<file path="src/rtl/gol_pkg.sv">
// Shared constants for the Game-of-Life bank datapath: grid geometry,
// read-FIFO sizing and the bank reader FSM encoding.
package gol_pkg;

    localparam int ADDR_W        = 16;
    localparam int DATA_W        = 4;
    localparam int GRID_DIM      = 256;
    localparam int RD_FIFO_DEPTH = 4;

    localparam logic [1:0] ST_IDLE  = 2'd0;
    localparam logic [1:0] ST_RUN   = 2'd1;
    localparam logic [1:0] ST_DRAIN = 2'd2;

endpackage

</file>
<file path="src/rtl/gol_rd_fifo.sv">
// Small synchronous FIFO with a combinational head; push and pop in the
// same cycle both take effect. DEPTH must be a power of two.
module gol_rd_fifo
    import gol_pkg::*;
#(
    parameter int DEPTH = RD_FIFO_DEPTH,
    parameter int WIDTH = ADDR_W + DATA_W,
    localparam int PTR_W = $clog2(DEPTH),
    localparam int CNT_W = $clog2(DEPTH + 1)
) (
    input  logic             clk,
    input  logic             rst,
    input  logic             i_push,
    input  logic [WIDTH-1:0] i_wdata,
    input  logic             i_pop,
    output logic [CNT_W-1:0] o_count,
    output logic [WIDTH-1:0] o_head
);

    logic [WIDTH-1:0] r_mem [DEPTH];
    logic [PTR_W-1:0] r_wr_ptr;
    logic [PTR_W-1:0] r_rd_ptr;
    logic [CNT_W-1:0] r_count;

    always_ff @(posedge clk) begin
        if (i_push) begin
            r_mem[r_wr_ptr] <= i_wdata;
        end
    end

    always_ff @(posedge clk) begin
        if (rst) begin
            r_wr_ptr <= '0;
            r_rd_ptr <= '0;
            r_count  <= '0;
        end else begin
            if (i_push) r_wr_ptr <= r_wr_ptr + PTR_W'(1);
            if (i_pop)  r_rd_ptr <= r_rd_ptr + PTR_W'(1);
            case ({i_push, i_pop})
                2'b10:   r_count <= r_count + CNT_W'(1);
                2'b01:   r_count <= r_count - CNT_W'(1);
                default: r_count <= r_count;
            endcase
        end
    end

    assign o_count = r_count;
    assign o_head  = r_mem[r_rd_ptr];

endmodule

</file>
<file path="src/rtl/gol_bank_reader.sv">
// Streams a full cell bank out of a 1-cycle-latency RAM as ordered
// (x, y, data) beats with valid/ready flow control.
module gol_bank_reader
    import gol_pkg::*;
#(
    parameter int ADDR_W = gol_pkg::ADDR_W,
    parameter int DATA_W = gol_pkg::DATA_W
) (
    input  logic              clk,
    input  logic              rst,
    input  logic              start,
    output logic              busy,
    output logic              done,
    output logic [ADDR_W-1:0] ram_addr,
    output logic              ram_re,
    input  logic [DATA_W-1:0] ram_rdata,
    output logic              cell_valid,
    input  logic              cell_ready,
    output logic [DATA_W-1:0] cell_data,
    output logic [7:0]        cell_x,
    output logic [7:0]        cell_y,
    output logic              cell_last
);

    localparam int CNT_W = $clog2(RD_FIFO_DEPTH + 1);
    localparam int OCC_W = CNT_W + 1;
    localparam int ENT_W = ADDR_W + DATA_W;

    logic [1:0]        r_state;
    logic [ADDR_W-1:0] r_cnt;
    logic              r_rd_vld;
    logic [ADDR_W-1:0] r_rd_addr;
    logic              r_done;

    logic [CNT_W-1:0]  w_count;
    logic [ENT_W-1:0]  w_head;
    logic [ADDR_W-1:0] w_head_addr;
    logic [OCC_W-1:0]  w_occ;
    logic              w_issue;
    logic              w_last_issue;
    logic              w_pop;

    // Issue only sees registered occupancy, so cell_ready never reaches the RAM port.
    assign w_occ        = {1'b0, w_count} + {{CNT_W{1'b0}}, r_rd_vld};
    assign w_issue      = (r_state == ST_RUN) && (w_occ <= OCC_W'(RD_FIFO_DEPTH - 1));
    assign w_last_issue = w_issue && (r_cnt == {ADDR_W{1'b1}});

    assign cell_valid  = (w_count != '0);
    assign w_pop       = cell_valid && cell_ready;
    assign w_head_addr = w_head[ENT_W-1:DATA_W];
    assign cell_data   = w_head[DATA_W-1:0];
    assign cell_x      = w_head_addr[7:0];
    assign cell_y      = w_head_addr[15:8];
    assign cell_last   = cell_valid && (w_head_addr == {ADDR_W{1'b1}});

    assign ram_re   = w_issue;
    assign ram_addr = r_cnt;
    assign busy     = (r_state != ST_IDLE);
    assign done     = r_done;

    always_ff @(posedge clk) begin
        if (rst) begin
            r_state   <= ST_IDLE;
            r_cnt     <= '0;
            r_rd_vld  <= 1'b0;
            r_rd_addr <= '0;
            r_done    <= 1'b0;
        end else begin
            r_done   <= 1'b0;
            r_rd_vld <= w_issue;
            if (w_issue) r_rd_addr <= r_cnt;
            case (r_state)
                ST_IDLE: begin
                    if (start) begin
                        r_state <= ST_RUN;
                        r_cnt   <= '0;
                    end
                end
                ST_RUN: begin
                    // The counter parks on the final address so ram_addr holds in DRAIN.
                    if (w_last_issue)  r_state <= ST_DRAIN;
                    else if (w_issue)  r_cnt   <= r_cnt + ADDR_W'(1);
                end
                ST_DRAIN: begin
                    if (w_pop && cell_last) begin
                        r_state <= ST_IDLE;
                        r_done  <= 1'b1;
                    end
                end
                default: r_state <= ST_IDLE;
            endcase
        end
    end

    gol_rd_fifo #(
        .DEPTH (RD_FIFO_DEPTH),
        .WIDTH (ENT_W)
    ) u_fifo (
        .clk     (clk),
        .rst     (rst),
        .i_push  (r_rd_vld),
        .i_wdata ({r_rd_addr, ram_rdata}),
        .i_pop   (w_pop),
        .o_count (w_count),
        .o_head  (w_head)
    );

endmodule

</file>
<file path="config.mk">
export PLATFORM = asap7
export DESIGN_NAME = gol_bank_reader
export DESIGN_NICKNAME = d
export VERILOG_FILES = /design/src/rtl/gol_pkg.sv /design/src/rtl/gol_rd_fifo.sv /design/src/rtl/gol_bank_reader.sv
export SDC_FILE = /design/constraint.sdc
export NUM_CORES = 1
export LEC_CHECK = 0
export BUFFER_PORTS_ARGS = -buffer_cell BUFx2_ASAP7_75t_R
export CORE_MARGIN = 1
export CORE_UTILIZATION = 25
export CORNER = BC
export DETAILED_ROUTE_END_ITERATION = 7
export SLEW_MARGIN = 15
export SYNTH_ARGS = -nofsm -noshare
export SYNTH_HDL_FRONTEND = slang
export SYNTH_HIERARCHICAL = 1
export SYNTH_MINIMUM_KEEP_SIZE = 0
export SYNTH_SLANG_ARGS = --single-unit
export TNS_END_PERCENT = 5
</file>
<file path="constraint.sdc">
# times in ps, capacitances in fF
create_clock -name clk -period 470 [get_ports clk]
set_input_delay 70.5 -clock clk [delete_from_list [all_inputs] [get_ports clk]]
set_output_delay 70.5 -clock clk [all_outputs]
set_load 5 [all_outputs]
</file>
* Yosys cells after proc, flatten, opt, wreduce, memory -nomap -nowiden
Memories as Yosys holds them, arrays and structs flattened. A register that Yosys moved wholly into a read port is not among the register bits.
Cells that the tools add are included.
** Word-level totals
- Memories :: 1
- Flip-flop bits (word level) :: 43
- RAM bits :: 80
- Word-level logic and storage cells :: 55
- Input port bits :: 8
- Output and inout bits :: 41
** Memories
- u_fifo.r_mem :: words 4, width 20, read ports 1, clocked after Yosys merged registers in 1, wr ports 1, RTL line gol_rd_fifo.sv:20 : logic [WIDTH-1:0] r_mem [DEPTH];
** Operators by class
- Equal/unequal tests :: 11
- Bitwise gates (word level) :: 1
- Multiplexer cells :: 14
- Add/subtract/negate cells :: 6
- Reduce and logical (&&, ||, !) cells :: 13
- Order comparisons :: 1
** Operators with widths (number)
- 16-bit two-way mux :: 3
- 16-bit == test (second input constant) :: 2
- 16-bit one-hot mux with 2 select lines :: 1
- 16-bit by 1-bit adder with 16-bit output (second input constant) :: 1
- 2-bit two-way mux :: 5
- 2-bit != test (second input constant) :: 5
- 2-bit one-hot mux with 3 select lines :: 1
- 3-bit one-hot mux with 2 select lines :: 1
- 2-bit nonzero test :: 3
- 1-bit logical AND :: 5
- 2-bit by 1-bit adder with 2-bit output (second input constant) :: 2
- 3-bit by 1-bit adder with 4-bit output :: 1
- 2-bit by 1-bit == test with 1-bit output (second input constant) :: 2
- 2-bit == test (second input constant) :: 2
- 4-bit by 2-bit <= comparator with 1-bit output (second input constant) :: 1
- 4-bit AND reduction :: 1
- 3-bit by 1-bit adder with 3-bit output (second input constant) :: 1
- 1-bit two-way mux :: 3
- 3-bit AND reduction :: 1
- 3-bit nonzero test :: 1
- 3-bit by 1-bit subtractor with 3-bit output (second input constant) :: 1
- 2-bit logical NOT :: 1
- 2-bit OR reduction :: 1
- 1-bit NOT :: 1

* Longest topological paths before layout
Gate-level depths: netlist (run 1).
- Word-level depth :: 6
- Depth in mapped cells :: 10
- Depth with buffers taken out :: 8

* Hierarchy
The synthesis (run 1) kept the hierarchy.
** By module, submodules not included
- gol_rd_fifo :: sequential area each 25.952 µm², area an instance 59.880 µm², instances 1, cells an instance 456
- gol_bank_reader :: sequential area each 10.498 µm², area an instance 25.034 µm², instances 1, cells an instance 198

* Worst setup path before layout (run 1)
Ideal clock, no wire load.
- Path type :: reg2out
- Start point :: register (tool-made name)
- End point :: output port cell_last
- Buffers on the path :: 2
- Stages on the path, launching flop included :: 9
- Slack :: 179.3 ps
- Data arrival time :: 220.2 ps
- Required time :: 399.5 ps
- Path through :: DFFHQNx1 -> BUFx6f -> BUFx2 -> OA211x2 -> AO21x1 -> AND4x1 -> AND5x1 -> AND3x1 -> AND2x2
** RTL lines
- end: declaration :: RTL line gol_bank_reader.sv:22 : output logic cell_last

==> run summary, run 1 <==
Outcome: finished, final reports clean
Post-DP HPWL: 1.03 mm
Avg Inst Size Synth: 0.130 um2
Largest cells by area after synthesis: DFFHQNx1 (43%), NOR2x1 (10%), AO21x1 (7.7%), AO21x2 (5.9%), OA211x2 (5.5%)
Gr usage total: 0.0459
Power per cell area: 19000 mW/mm2
Vias per cell: 6.30
WL/cell: 1.83 um
Ys async rst share: 0
Worst setup margin: 41.9 ps
Final wirelength: 1.52 mm
Count leader, synth: DFFHQNx1
Initial Util: 0.256
Iteration-0 DRC Markers: 132
Combinational family with the most area after synthesis: compound AO/OA/AOI/OAI gates
Rows: 67
Yosys cell types: 37
Critical path arrival: 358 ps
# H-tree levels: 4
Antenna fix cells: 0
PostCTS Resize Cnt: 0
Seq/Total Area, Yosys: 0.429
Min-delay worst type: in -> reg
Final period utilization: 0.911
Worst hold margin: 24.5 ps
DRC violations left: 0
Clock buffer depth: 2
Max_cap viols: 0
Total number of vias: 5233
Hold path cells: 2
Commonest cells in the netlist: DFFHQNx1 (125), NOR2x1 (101), INVx1 (86)
Yosys warns: 33
PortBufs: 48
CTS Root Buffer Type: BUFx4
Global Route M3 Usage: 0.0772
Clock Pin Slew Worst Setup and Hold Paths: 11 ps
Final Power: 1790 uW
Area Growth Syn to Fin: 10.8%
Syn nets: 662
Worst reg-to-reg path cell count: 6
Xor-xnor portion of the synthesized cell area: 0.0113
Reg-to-Reg Start: r_rd_vld$_SDFF_PP0_
Post-synthesis compound-gate area fraction: 0.230
Setup violations, final: 0
Pleak: 0.0598 uW
Adder and majority gate portion of the synthesized area: 0
Clock Sinks: 125
Setup_tns: 0 ps
Fmax achieved: 2340 MHz
Slew headroom: 0.625
# hold bufs at CTS: 0
Post-Place Setup Slack: 120 ps
Die Span X: 20.4 um
Global route hottest layer: M2
Min-delay src: ram_rdata[2]
Core Util, Final: 0.283
CP Class: reg -> out
Clock skew after layout: 4.93 ps
M2 usage: 0.117
Largest net degree at the start of global routing: 49
GR Util M4: 0.0187
Crit-path max FO: 48
Seq cells post-synth: 125
Final hold violation count: 0
Slew Viols, Final: 0
Global-route wire length before repair: 2.39 mm
Syn Inst Count: 654
Post-CTS setup buffer count: 0
Post-synth top flop: DFFHQNx1
R2R setup slack: 165 ps
Worst skew pair latency: 64 ps
Mapped cell area: 84.9 um2
CTS buffer count: 17
Die Ht: 20.4 um
Worst path required time: 400 ps
Yosys top cell by area: DFFHQNx1
Area of the die: 417 um2
Simple-Gate Fraction of Synth Area: 0.224
Core ar.: 332 um2
CTS tree: built
IO Count: 49
Setup repair after global routing missed its margin: no
Vias in the first global route: 4620
Crit. End Element: primary output
Peak VDD IR: 3.70 mV
WHS Endpoint: u_fifo/r_mem[2][2]$_DFFE_PP_
RD Place Congestion: 0.544
Final Critical Period: 428 ps
Layout cell share with drive strength beyond 1: 0.310
Least-Margin Pin Slew: 120 ps
Congestion Overflow GR: 0
Reg2reg end: ram_addr[3]$_SDFFE_PP0P_
1st-pass router iterations: 4
CP Launch Type: flop
Post-synth top area share: 0.429
Nets: 692
Post-route antenna net violation count: 0
through the flow:
step           area (um2)  instances
2_1_floorplan        84.9        654
3_3_place_gp         87.6        799
3_5_place_dp         87.6        799
4_1_cts              94.1        830
5_1_grt              94.1        830
6_report             94.1        830
worst max-delay path, cell delays in order (launching register included):
cell and delay [ps]:
DFFHQNx2 83, BUFx6f 40, NAND2x1 16, OA211x2 21
AO21x1 14, AND5x1 28, AND3x1 27, AND2x2 19
BUFx2 19
placed cells by master (no fill, tap or decap), types with 3 or more instances in the layout:
cell type / instances
OR3x4: 3
BUFx2: 48
BUFx10: 16
AND2x2: 11
INVx3: 3
AO21x2: 49
AOI21x1: 5
BUFx4f: 4
NOR2x1: 101
NAND2x1: 42
DFFHQNx1: 124
AND3x4: 4
OR5x1: 3
INVx2: 3
XNOR2x2: 6
OA21x2: 6
OAI21x1: 10
OR4x1: 3
AND4x1: 5
BUFx24: 4
INVx1: 86
AO21x1: 75
AND3x1: 10
OR2x2: 4
OA211x2: 40
BUFx12: 3
OR3x1: 8
routing by layer:
layer  wire, um  up-vias
M2          733     2792
M7            0        -
M5           31        0
M4          110       36
M6            0        0
M3          640      201
M1            -     2204
kinds of logic after synthesis:
group	after synthesis
xor+xnor	6
flops	125
buf+inv	129
compound gates	190
simple gates	204
how the worst max path moves through the flow:
stage / to / slack, ps / cells after the start
after floorplan: cell_last / 179 / 8
after global placement: cell_last / 124 / 8
after detailed placement: cell_last / 120 / 8
after CTS: cell_last / 53 / 8
after global routing: cell_last / 35 / 8
final: cell_last / 42 / 8
state kept, by name (all words and copies together), names as in the netlist, named ones only:
register and cells:
u_fifo/r_mem 80, r_rd_addr 16, ram_addr 16, u_fifo/o_count 3, r_state 2, u_fifo/r_rd_ptr 2
u_fifo/r_wr_ptr 2, done 1, r_rd_vld 1
power by group:
part	internal [uW]	switching, uW
clock network	380	173
logic	280	293
registers	578	81.1
total	1240	547
final cells by class:
cell class                      instances  area [um2]
Fill cell                            1439         238
Multi-Input combinational cell        400        39.5
Sequential cell                       125        36.5
Clock buffer                           28        6.28
Inverter                               90        4.01
Tap cell                              134        3.91
Timing Repair Buffer                   50        3.73
Clock inverter                          3       0.248
(Power assumes the default switching activity.)
==> run 2, diff against run 1 <==
clock period = 390 ps   (was 470 ps; I/O delays follow)
==> run 2 against run 1 <==
Utilization decreased by 0.26 points. Highest routed layer unchanged. Die area unchanged. Global-route usage increased by 0.052 points. Routed wire length increased by 0.86%. Final cell count increased by 0.48%.
==> run summary, run 2 (same netlist as run 1, synthesis figures left out) <==
Reg-to-Reg Start: ram_addr[1]$_SDFFE_PP0P_
Die Span X: 20.4 um
1st-pass router iterations: 4
Gr usage total: 0.0464
Slew headroom: 0.641
Max_cap viols: 0
Largest register FFs: 80
WHS Endpoint: u_fifo/o_count[2]$_SDFFE_PP0P_
Post-route antenna net violation count: 0
Final period utilization: 0.966
Total number of vias: 5226
Post-DP HPWL: 1.03 mm
Most flops, register: u_fifo/r_mem
Congestion Overflow GR: 0
Final wirelength: 1.53 mm
Area of the die: 417 um2
Core ar.: 332 um2
M2 usage: 0.115
Setup violations, final: 0
Power per cell area: 21900 mW/mm2
Area Growth Syn to Fin: 9.82%
Worst reg-to-reg path cell count: 5
Setup repair after global routing missed its margin: no
Iteration-0 DRC Markers: 127
Crit. End Element: primary output
Vias per cell: 6.27
Worst setup margin: 13.4 ps
Critical path arrival: 318 ps
Initial Util: 0.256
Crit-path max cell delay: 70 ps
Final Critical Period: 377 ps
Die Ht: 20.4 um
Slowest CP cell: DFFHQNx3
Final hold violation count: 0
Global route hottest layer: M2
CTS buffer count: 17
CP Class: reg -> out
Clock Pin Slew Worst Setup and Hold Paths: 11 ps
Global Route M3 Usage: 0.0824
IO Count: 49
Hold path cells: 2
# H-tree levels: 4
Clock Sinks: 125
Min-delay worst type: in -> reg
Global-route wire length before repair: 2.42 mm
Reg2reg end: ram_addr[3]$_SDFFE_PP0P_
Crit-path max FO: 48
Worst skew pair latency: 62 ps
Nets: 695
Most frequent cells in the layout: DFFHQNx1 (124), NOR2x1 (101), INVx1 (86), AO21x1 (75), BUFx2 (50)
Largest net degree at the start of global routing: 49
R2R setup slack: 120 ps
Least-Margin Pin Slew: 115 ps
Setup_tns: 0 ps
Rows: 67
Layout cell share with drive strength beyond 1: 0.314
Slew Viols, Final: 0
DRC violations left: 0
WL/cell: 1.83 um
Fmax achieved: 2660 MHz
Pleak: 0.0590 uW
Sequence of cells on the critical path: BUFx6f, NAND2x1, OA211x2, AO21x1, AND4x1, AND3x1, AND2x2, BUFx2
Outcome: finished, final reports clean
Clock buffer depth: 2
Worst path required time: 332 ps
CP Launch Type: flop
CTS Root Buffer Type: BUFx4
Vias in the first global route: 4826
Clock skew after layout: 3.67 ps
CTS tree: built
Min-delay src: rst
Post-Place Setup Slack: 64.7 ps
Peak VDD IR: 4.34 mV
PortBufs: 48
Fill cells: 1451
GR Util M4: 0.0182
Most common cell after layout, fill and taps aside: DFFHQNx1
Antenna fix cells: 0
RD Place Congestion: 0.546
## run 2: changes by cell type in the layout (fill, tap and decap cells not counted)
cell | before | now
DFFHQNx2 | 1 | 0
BUFx4f | 4 | 3
BUFx3 | 1 | 3
INVx3 | 3 | 6
DFFHQNx3 | 0 | 1
INVx5 | 1 | 2
BUFx24 | 4 | 1
BUFx2 | 48 | 50
BUFx12 | 3 | 2
BUFx6f | 1 | 2
## run 2: timing repair
action / 4_1_cts / 5_1_grt
resized for setup: 1 / 0
hold buffers: 0 / 0
pin swaps: 0 / 0
setup endpoints to repair: 1 / 1
setup buffers: 0 / 1
## run 2: metrics by stage
stage	util	hold slack (ps)	instance area (um2)	std cells	total power, uW
after floorplan	-	38.6	84.9	654	1400
after global placement	0.264	40.3	87.8	801	1510
after detailed placement	0.264	40.6	87.8	801	1510
after CTS	0.280	10.7	93.1	833	2060
after global routing	0.281	10.2	93.3	834	2110
final	0.281	12.1	93.3	834	2040
## run 2: worst max-delay path by stage
stage,start,endpoint,slack [ps],cells past startpoint
after floorplan,flop,cell_last,111,8
after global placement,flop,cell_last,67,8
after detailed placement,flop,cell_last,65,8
after CTS,flop,cell_last,2,8
after global routing,flop,cell_last,2,8
final,flop,cell_last,13,8
## run 2: area by class of cell
cell class                      instances  area, um2  share of cell area
Inverter                               90       4.01              0.0430
Sequential cell                       125       36.5               0.391
Tap cell                              134       3.91              0.0419
Timing Repair Buffer                   53       4.05              0.0435
Multi-Input combinational cell        400       39.5               0.423
Clock inverter                          7      0.569             0.00610
Clock buffer                           25       4.77              0.0511
## run 2: metal layers
layer | wire [um] | vias to the layer above
M7 | 0 | -
M6 | 0 | 0
M5 | 32 | 0
M4 | 101 | 29
M3 | 667 | 201
M2 | 726 | 2785
M1 | - | 2211
## run 2: where the power goes
group	internal, uW	total, uW	leakage [uW]	switching (uW)
clock network	345	554	0.00488	209
registers	697	792	0.0191	95.2
logic	339	696	0.0351	356
total	1380	2040	0.0590	661
## run 2: critical path: cells and delay by family (launching register included)
kind,cells,cell delay (ps)
AOI/OAI and AO/OA,2,35
DFF,1,70
and+or+nand+nor,4,84
buffers and inverters,2,54
==> run 3, diff against run 2 <==
REMOVE_ABC_BUFFERS = 1   (was unset)
SYNTH_HIERARCHICAL = unset   (was 1)
SYNTH_MINIMUM_KEEP_SIZE = unset   (was 0)
==> run 3 against run 2 <==
Clock-buffer cell count stayed put. Cell area is 0.52% lower. Power is 16% lower. Largest cell class unchanged. Global-route usage is 0.27 points higher. Critical path depth is 1 lower. Final cell count is 2.0% lower. Hold slack better by 2.4 ps. Sequential power is 13% lower. Sequential cell count stayed put. Largest power group unchanged.
==> run summary, run 3 <==
DRC violations left: 0
Total number of vias: 5291
Crit. End Element: primary output
Crit-path max cell delay: 42 ps
Pleak: 0.0607 uW
Yosys top cell by area: DFFHQNx1
Ys async rst share: 0
Congestion Overflow GR: 0
Post-CTS setup buffer count: 0
Vias per cell: 6.48
Initial Util: 0.252
Mapped cell area: 82.6 um2
Core ar.: 328 um2
Most common cell after layout, fill and taps aside: DFFHQNx1
Iteration-0 DRC Markers: 79
1st-pass router iterations: 3
Area of the die: 407 um2
Post-route antenna net violation count: 0
Clock skew after layout: 3.61 ps
Nets: 678
Final Critical Period: 356 ps
Yosys cell types: 34
Syn Inst Count: 638
Least-Margin Pin Slew: 178 ps
Sequence of cells on the critical path: BUFx3, NAND2x1, OA211x2, OA222x2, AND5x1, AND3x1, BUFx2
Power per cell area: 18500 mW/mm2
Die Ht: 20.2 um
Gr usage total: 0.0491
Slew headroom: 0.445
Most frequent cells in the layout: DFFHQNx1 (124), NAND2x1 (78), INVx1 (68), AND2x2 (53), AO21x1 (52)
CTS Root Buffer Type: BUFx4
Fill cells: 1444
Outcome: finished, final reports clean
Max_cap viols: 0
Post-DP HPWL: 1.13 mm
CTS tree: built
IO Count: 49
Slowest CP cell: DFFHQNx2
Final Power: 1720 uW
Area Growth Syn to Fin: 12.3%
Layout cell share with drive strength beyond 1: 0.350
CP Class: reg -> out
Commonest cells in the netlist: DFFHQNx1 (125), NAND2x1 (78), INVx1 (68)
Seq cells post-synth: 125
Setup repair after global routing missed its margin: no
# H-tree levels: 4
Largest cells by area after synthesis: DFFHQNx1 (44%), NAND2x1 (8.3%), OA211x2 (5.6%), AND2x2 (5.6%), AO21x1 (5.5%)
RD Place Congestion: 0.513
Core Util, Final: 0.283
PortBufs: 48
Count leader, synth: DFFHQNx1
Avg Inst Size Synth: 0.130 um2
Reg-to-Reg Start: ram_addr[0]$_SDFFE_PP0P_
Clock Pin Slew Worst Setup and Hold Paths: 11 ps
CP Launch Type: flop
Yosys warns: 1
WL/cell: 1.96 um
Antenna fix cells: 0
Die Span X: 20.2 um
# hold bufs at CTS: 0
Most flops, register: u_fifo.r_mem
Clock Sinks: 125
Final period utilization: 0.913
Largest register FFs: 80
Min-delay src: ram_rdata[2]
R2R setup slack: 102 ps
Final wirelength: 1.60 mm
PostCTS Resize Cnt: 0
Vias in the first global route: 4726
Post-synth top flop: DFFHQNx1
Seq/Total Area, Yosys: 0.441
Min-delay worst type: in -> reg
CTS buffer count: 17
Rows: 67
Clock buffer depth: 2
Largest net degree at the start of global routing: 41
Crit-path max FO: 40
Worst skew pair latency: 61 ps
Slew Viols, Final: 0
Global-route wire length before repair: 2.49 mm
Worst path required time: 332 ps
Fmax achieved: 2810 MHz
Post-synth top area share: 0.441
Setup violations, final: 0
Critical path arrival: 298 ps
Setup_tns: 0 ps
Peak VDD IR: 4.59 mV
Final hold violation count: 0
==> run 3: cell types whose count changed in the layout (fill, tap and decap cells not counted), moves of 5 or more <==
cell | previous run | this run
AO21x1 | 75 | 52
AND3x1 | 10 | 15
INVx1 | 86 | 68
NAND2x1 | 42 | 78
AO21x2 | 49 | 0
OAI21x1 | 10 | 5
AOI21x1 | 5 | 36
OR3x1 | 8 | 14
AND2x2 | 11 | 53
OA21x2 | 6 | 37
NOR2x1 | 101 | 27
==> run 3: stage by stage <==
stage | instance area, um2 | instances | setup WS (ps) | hold slack, ps
floorplan | 79.4 | 597 | -23.1 | 36.5
global placement | 87.3 | 785 | 102 | 37.3
detailed placement | 87.3 | 785 | 100 | 37.6
CTS | 92.8 | 817 | 33.0 | 11.9
global route | 92.8 | 817 | 20.8 | 10.7
finish | 92.8 | 817 | 33.9 | 14.5
==> run 3: cell families after synthesis <==
group	after synthesis	synth area share
and+or+nand+nor	219	0.241
AOI/OAI and AO/OA	174	0.222
DFF	125	0.441
buffers and inverters	110	0.0762
xor gates and xnor gates	10	0.0196
==> run 3: layout make-up <==
type / count / area, um2 / area share
inverters: 69 / 3.03 / 0.0327
clock buffers: 25 / 4.93 / 0.0531
clock inverters: 7 / 0.539 / 0.00581
multi-input cells: 403 / 39.9 / 0.430
flip-flops and latches: 125 / 36.5 / 0.393
well taps: 134 / 3.91 / 0.0421
repair buffers: 54 / 4.02 / 0.0434
==> run 3: metal layers <==
metal | GRT usage | routed length (um) | vias to the layer above | part of all wire
M6 | 0 | 0 | 0 | 0
M5 | 0.0162 | 40 | 0 | 0.025
M1 | - | - | 2177 | -
M2 | 0.118 | 727 | 2874 | 0.45
M3 | 0.0914 | 735 | 197 | 0.46
M7 | 0 | 0 | - | 0
M4 | 0.0155 | 95 | 43 | 0.059
==> run 3: worst max-delay path, delay by kind of cell, from the launching register on <==
| family | cells | cell delay (ps) |
|---|---|---|
| AND/OR/NAND/NOR | 3 | 75 |
| buffers and inverters | 2 | 63 |
| flip-flops | 1 | 42 |
| AO/OA/AOI/OAI | 2 | 48 |
==> run 3: report_power, final <==
part           internal, uW  leakage, uW  switching [uW]
Clock                   358      0.00503             208
Sequential              622       0.0195            68.1
Combinational           223       0.0362             239
==> run 3: path summary, 6_finish.rpt <==
check                                                      to  cells after the start
worst min-delay path             u_fifo.r_mem[2][2]$_DFFE_PP_                      2
worst min register to register  u_fifo.r_mem[1][16]$_DFFE_PP_                      1
worst max-delay path                                cell_last                      7
worst max register to register       ram_addr[8]$_SDFFE_PP0P_                      6
